<file path="config.mk">
export PLATFORM = ihp-sg13g2
export DESIGN_NAME = srl16_rs_feed
export DESIGN_NICKNAME = d
export VERILOG_FILES = /design/src/rtl/srl16_rs_feed.sv
export SDC_FILE = /design/constraint.sdc
export NUM_CORES = 1
export LEC_CHECK = 0
export ABC_AREA = 1
export BUFFER_PORTS_ARGS = -buffer_cell sg13g2_buf_2
export CORE_UTILIZATION = 40
export CTS_CLUSTER_DIAMETER = 80
export DETAILED_ROUTE_END_ITERATION = 12
export GPL_ROUTABILITY_DRIVEN = 1
export PLACE_DENSITY = 0.65
export SLEW_MARGIN = 40
export SYNTH_ARGS = -nofsm -noshare
export SYNTH_HDL_FRONTEND = slang
export SYNTH_SLANG_ARGS = --single-unit
</file>
<file path="constraint.sdc">
create_clock -name C -period 0.8 [get_ports C]
set_input_delay 0 -clock C [delete_from_list [all_inputs] [get_ports C]]
set_output_delay 0 -clock C [all_outputs]
set_load 0.02 [all_outputs]
</file>
<file path="src/rtl/srl16_rs_feed.sv">
// Sixteen-stage clock-enabled tap-addressable delay line with a registered,
// sync reset/set output stage and a fill tracker that flags genuine taps.
module srl16_rs_feed #(
    parameter logic [15:0] INIT = 16'h0000
) (
    input  logic       C,
    input  logic       CLR_N,
    input  logic       D,
    input  logic       CE,
    input  logic [3:0] A,
    input  logic       R,
    input  logic       S,
    output logic       Q,
    output logic       VALID,
    output logic       Q15
);

    localparam logic [4:0] FILL_MAX = 5'd16;

    logic [15:0] sr;
    logic [4:0]  fill;

    always_ff @(posedge C or negedge CLR_N) begin
        if (!CLR_N) begin
            sr <= INIT;
        end else if (CE) begin
            sr <= {sr[14:0], D};
        end
    end

    // Saturating count of samples shifted since reset; never wraps.
    always_ff @(posedge C or negedge CLR_N) begin
        if (!CLR_N) begin
            fill <= '0;
        end else if (CE && (fill != FILL_MAX)) begin
            fill <= fill + 5'd1;
        end
    end

    // Tap and fill are both read pre-edge, so Q/VALID describe the same sample.
    always_ff @(posedge C or negedge CLR_N) begin
        if (!CLR_N) begin
            Q     <= 1'b0;
            VALID <= 1'b0;
        end else begin
            if (R) begin
                Q <= 1'b0;
            end else if (S) begin
                Q <= 1'b1;
            end else begin
                Q <= sr[A];
            end
            VALID <= !R && (fill > {1'b0, A});
        end
    end

    assign Q15 = sr[15];

endmodule
</file>
== After elaboration in Yosys (flattened, before gate mapping) ==
Cells that the tools add are included.
W data, S select, Z words.

* Add/subtract/negate cells: 1
* Mux-type cells: 4
* Reductions and logical operators: 3
* Equal/unequal tests: 1
* $lt $le $gt $ge: 2

{| class="wikitable"
|+ Operator list
! operator !! number
|-
| $add A5 B1 Y5 const B || 1
|-
| $gt A5 B4 Y1 || 1
|-
| $lt A4 B5 Y1 const B || 1
|-
| $ne A5 B5 Y1 const B || 1
|-
| $bmux W1 S4 || 1
|-
| $mux W1 || 3
|-
| $logic_and A1 B1 Y1 || 2
|-
| $logic_not A1 Y1 || 1
|}

* Bits of input ports: 10
* Flip-flop bits (word level): 23

== Longest topological paths before layout ==
Gate-level depths: netlist of the first run.

* Word-level depth: 4
* Gate-level depth with buffers: 9

== Worst setup path after synthesis of the first run ==
OpenSTA, ideal clock, no wires.

* Path type: flip-flop to flip-flop
* Start point: register sr[15]
* End point: register Q
* Cell stages (with the launch flop): 9
* Clock period less this slack: 0.706 ns
* Buffers on the path: 0
* Slack: 0.094 ns
* Setup time: 0.120 ns
* Required time: 0.680 ns
* Arrival: 0.586 ns
* Cells stage by stage: dfrbpq_1 inv_1 nand2_1 nand3_1 nand3_1 nand3_1 nand2_1 nor2b_1 nor2b_1

* Word-level cells in the longest chain between the ends: 4

{| class="wikitable"
|+ Ends and longest elaborated chain
! item !! RTL line !! RTL
|-
| from (decl) || 20 || <nowiki>logic [15:0] sr;</nowiki>
|-
| from (signal assigned) || 27 || <nowiki>sr <= {sr[14:0], D};</nowiki>
|-
| $bmux W1 S4 || 51 || <nowiki>Q <= sr[A];</nowiki>
|-
| $mux W1 (implied by the code) || 51 ||
|-
| $mux W1 || 48 || <nowiki>end else if (S) begin</nowiki>
|-
| $mux W1 || 46 || <nowiki>if (R) begin</nowiki>
|-
| to (signal assigned) || 51 ||
|-
| to (decl) || 13 || <nowiki>output logic Q,</nowiki>
|}

Every way passes these cells. The select of a mux whose other input is x is not followed.
A chain may end at the register's enable or synchronous reset.

== Worst setup path after layout of the first run ==
* Start point: input port CE
* End point: register fill[4]

* Word-level cells in the longest chain between the ends: 1

{| class="wikitable"
|+ Ends and longest elaborated chain
! item !! RTL line !! RTL
|-
| from (decl) || 9 || <nowiki>input logic CE,</nowiki>
|-
| $logic_and A1 B1 Y1 || 35 || <nowiki>end else if (CE && (fill != FILL_MAX)) begin</nowiki>
|-
| to (signal assigned) || 36 || <nowiki>fill <= fill + 5'd1;</nowiki>
|-
| to (decl) || 21 || <nowiki>logic [4:0] fill;</nowiki>
|}

Every way passes these cells.

==> results.toml, run 1 <==
[timing]
min_period_ns = 0.737
setup_viol = 0
worst_slack_ns = 0.0628
min_period_over_period = 0.921
finalClockSkew_ns = 0.00453
slew_headroom = 0.941
rsz0062_at_grt = "yes"
hold_violations = 0
fmax_mhz = 1360
drv_fanout = 0
tightest_slew_ns = 0.147
slew_violations = 0

[final_layout]
seqCellArea_mm2 = 0.00113
insertedDiodeCount = 0
final_common_cell = "nand2_1"
final_nets = 178
mostFrequentLayoutCells = "33 x nand2_1, 22 x inv_1, 21 x dfrbpq_1"
syn2layout_area_growth_pct = 13.8
multi_input_area_um2 = 755
design_area_mm2 = 0.00236
final_core_util = 0.485
fillers = 306
drive_above_1_share = 0.192

[worst_setup_path]
arrival_ns = 0.81
worst_path_largest_cell_delay_ns = 0.34
startpoint = "CE"
worst-setup-path-type = "input port to flip-flop"
cp_slowest_cell = "dlygate4sd3_1"
regToRegSetupSlack_ns = 0.06
path_buf_inv = 2
timing.rr.end = "fill[1]"
crit_fanout = 4
rr_worst_depth = 5
crit_cells = 5
startpoint_type = "input port"
worstSetupEndpointType = "flip-flop"
required_ns = 0.87
path_cells = "dlygate4sd3_1, buf_2, nand3_1, nor3_2, xnor2_1"
crit_end = "fill[4]"
path_delay_family = "buffers and inverters"
r2r_start = "fill[4]"

[placement]
place_ws_ns = 0.0335
gp_congestion = 0.454
portBuffers = 12
post_dp_cell_area_mm2 = 0.00220
dp_hpwl_um = 2440

[global_routing]
grt_pass1_wl_um = 5270
grt_usage = 0.0434
grt_pass1_vias = 939
antenna_found_initial = 0
grt_max_degree = 9
overflow = 0

[yosys]
synthesis.area_mm2 = 0.00208
syn_avg_cell_area_um2 = 15.0
ys_types = 16
syn_inst = 138
yosys_warnings = 1
seq_area_frac_synth = 0.543
synth_fp_nets = 148
ys_seq_elements = 23

[route]
vias_per_cell = 5.50
firstDrtPassIters = 4
wl_metal2_um = 1680
drc = 0
drt-wirelength-per-cell_um = 18.6
metal3_length_um = 1390
ant_nets = 0
finalWirelength_um = 3110
drt_iter0_markers = 23
metal4_length_um = 42
vias = 918

[floorplanning]
io_pins = 13
nWellTaps = 0
fp.dieW_um = 107
die_h_um = 107
placementRows = 18
start_util = 0.427
dieArea_mm2 = 0.0115
coreArea_mm2 = 0.00487

[clock_tree]
cts_made_buffers = 5
htreeDepth = 2
clock-sinks = 23
tritoncts = "done"
clock_latency_ns = 0.19
cts_buffer_depth = 2
clk_transition_reported_paths_ns = 0.05
cts_root_buffer = "buf_4"

[power_and_ir_drop]
finalPower_uw = 2930
power.density_mw_per_mm2 = 1240
power_leakage_uw = 0.164
ir_drop_uv = 7710

[min_path]
hold_class = "input port to asynchronous set/reset pin"

[run]
cap_violations = 0

[outcome]
status = "completed"
[synth_stat cells]
| library cell | instances | area share |
|---|---|---|
| buf_8 | 2 | 0.023 |
| nand3_1 | 15 | 0.066 |
| o21ai_1 | 18 | 0.079 |
| a21oi_1 | 4 | 0.017 |
| nor3_2 | 1 | 0.0079 |
| dfrbpq_1 | 23 | 0.54 |
| buf_1 | 3 | 0.010 |
| nand2_1 | 33 | 0.12 |
| nand3b_1 | 1 | 0.0061 |
| nor2_1 | 3 | 0.010 |
| inv_1 | 23 | 0.060 |
| nor2_2 | 1 | 0.0052 |
| a22oi_1 | 2 | 0.010 |
| nor2b_1 | 5 | 0.022 |
| xnor2_1 | 3 | 0.021 |
| inv_2 | 1 | 0.0035 |
[state kept, by name, indices dropped and copies added, names as in the netlist]
register,cells
Q,1
VALID,1
fill,5
sr,16
[cells by family (layout without fill, tap and decap cells)]
| kind of cell | count (synthesis) | count (layout) | share of synthesized area |
|---|---|---|---|
| flops | 23 | 23 | 0.543 |
| simple gates | 59 | 59 | 0.233 |
| xor+xnor | 3 | 3 | 0.0210 |
| buf+inv | 29 | 58 | 0.0970 |
| compound gates | 24 | 24 | 0.107 |
[what timing repair did]
action	4_1_cts	5_1_grt
gates resized for setup	0	8
setup buffers	0	3
endpoints found under the hold margin	3	0
endpoints found under the setup margin	0	9
hold buffers	3	0
[worst min-delay path by stage]
stage | start | to | slack, ns | cells after the start
4_1_cts | CLR_N | fill[1] | 0.02 | 1
3_5_place_dp | R | VALID | 0.13 | 2
5_1_grt | CLR_N | fill[1] | 0.02 | 1
3_3_place_gp | R | VALID | 0.12 | 2
6_report | CLR_N | fill[1] | 0.03 | 1
2_1_floorplan | R | VALID | 0.05 | 1
[layer usage]
metal / part of all wire / track usage
Metal4: 0.014 / 0
Metal5: 0 / 0
Metal3: 0.45 / 0.0691
Metal2: 0.54 / 0.109
[worst reg2reg max path: cells and delay by family (launching register included)]
| kind | cells | stage delay [ns] |
|---|---|---|
| xor+xnor | 1 | 0.10 |
| buf+inv | 1 | 0.05 |
| flops | 1 | 0.19 |
| simple gates | 3 | 0.27 |
[per-stage QoR]
| stage | instances | hold slack (ns) | TNS [ns] |
|---|---|---|---|
| floorplan | 138 | 0.0527 | 0 |
| global placement | 155 | 0.124 | 0 |
| detailed placement | 155 | 0.129 | 0 |
| CTS | 164 | 0.0226 | 0 |
| global route | 167 | 0.0246 | -0.0253 |
| finish | 167 | 0.0250 | 0 |
[power breakdown]
part	internal [µW]	total, µW	switching, µW
combinational	214	472	258
clock	234	476	242
sequential	1870	1980	105
[final cells by class]
class,instances,share of cell area
Clock buffer,5,0.0307
Multi-Input combinational cell,86,0.320
Clock inverter,1,0.00230
Inverter,24,0.0576
Timing Repair Buffer,28,0.111
Sequential cell,23,0.478
Power figures use the tool's default switching activity.
==> run 2: changes to the inputs <==
- clock period: 0.8 -> 0.9 ns (I/O delays scaled with it)
==> results.toml, run 2 (synthesis gave the netlist of run 1 again) <==
[final_layout]
mostFrequentLayoutCells = "33 x nand2_1, 24 x inv_1, 23 x dfrbpq_1"
syn2layout_area_growth_pct = 12.2
insertedDiodeCount = 0
drive_above_1_share = 0.134
regMostFlops = "sr"
finalNonFillerCells = 164
fillers = 301
design_area_mm2 = 0.00233
final_common_cell = "nand2_1"
largest_reg_flops = 16
final_nets = 175
reg_top3 = "sr x16, fill x5"

[worst_setup_path]
path_cells = "dlygate4sd3_1, buf_2, o21ai_1, dlygate4sd3_1"
required_ns = 0.97
worst-setup-path-type = "input port to flip-flop"
arrival_ns = 0.92
startpoint = "CE"
crit_fanout = 6
startpoint_type = "input port"
worstSetupEndpointType = "flip-flop"
cp_slowest_cell = "dlygate4sd3_1"
r2r_start = "sr[0]"
regToRegSetupSlack_ns = 0.09
cp_common_cell = "dlygate4sd3_1"
worst_path_largest_cell_delay_ns = 0.38

[clock_tree]
clk_transition_reported_paths_ns = 0.04
cts_buffer_depth = 2
tritoncts = "done"
cts_root_buffer = "buf_4"
holdBufCountCts = 4
htreeDepth = 2
cts_resized = 0
clock_latency_ns = 0.19
clock-sinks = 23
cts_setup_buffers = 0
cts_made_buffers = 5

[min_path]
hold_class = "input port to asynchronous set/reset pin"

[power_and_ir_drop]
power.density_mw_per_mm2 = 1110
finalPower_uw = 2580
power_leakage_uw = 0.166
ir_drop_uv = 9400

[route]
ant_nets = 0
drt-wirelength-per-cell_um = 19.6
drc = 0
firstDrtPassIters = 4
drt_iter0_markers = 70
finalWirelength_um = 3210
vias_per_cell = 5.45
vias = 893

[floorplanning]
die_h_um = 107
coreArea_mm2 = 0.00487
fp.dieW_um = 107
io_pins = 13
nWellTaps = 0
placementRows = 18
dieArea_mm2 = 0.0115
start_util = 0.427

[global_routing]
overflow = 0
antenna_found_initial = 0
grt_pass1_wl_um = 5230
grt_max_degree = 9
grt_usage = 0.0431
grt_pass1_vias = 911

[timing]
tightest_slew_ns = 0.230
rsz0062_at_grt = "no"
slew_violations = 0
min_period_over_period = 0.941
slew_headroom = 0.908
min_period_ns = 0.847
tns_ns = 0
setup_viol = 0
fmax_mhz = 1180
hold_violations = 0
worst_hold_slack_ns = 0.0326
finalClockSkew_ns = 0.00358
drv_fanout = 0

[run]
cap_violations = 0

[placement]
gp_congestion = 0.466
place_inst = 154
portBuffers = 12
dp_hpwl_um = 2490
post_dp_cell_area_mm2 = 0.00218

[outcome]
status = "completed"
-- run 2: layer usage --
layer,GRT usage,up-vias,routed length [µm]
Metal4,0,0,67
Metal1,-,507,-
Metal3,0.0645,12,1360
Metal5,0,-,0
Metal2,0.114,374,1780
-- run 2: final timing paths --
check	to	cells after the start
min in group C	Q	5
max in group asynchronous	fill[4]	2
setup / recovery	sr[0]	4
hold reg to reg	sr[11]	2
setup reg to reg	sr[0]	3
hold / removal	sr[0]	1
-- run 2: per-stage QoR --
step | util | setup slack (ns)
final | 0.478 | 0.0533
after global routing | 0.478 | 0.0194
after CTS | 0.478 | 0.0649
after detailed placement | 0.449 | 0.135
after global placement | 0.449 | 0.138
after floorplan | - | 0.194
-- run 2: final cells by class --
class,count,area (µm²),share of cell area
flip-flops and latches,23,1130,0.484
multi-input cells,86,748,0.321
repair buffers,25,243,0.104
inverters,24,132,0.0569
clock buffers,5,72.6,0.0312
clock inverters,1,5.44,0.00234
-- run 2: worst max-delay path: cells and delay by family --
family                 cells  cell delay [ns]
AO/OA/AOI/OAI              1             0.09
buffers and inverters      3             0.84
-- run 2: where the power goes --
part | switching (µW) | total, µW | internal (µW)
registers | 92.5 | 1750 | 1660
logic | 228 | 409 | 180
clock network | 208 | 416 | 208
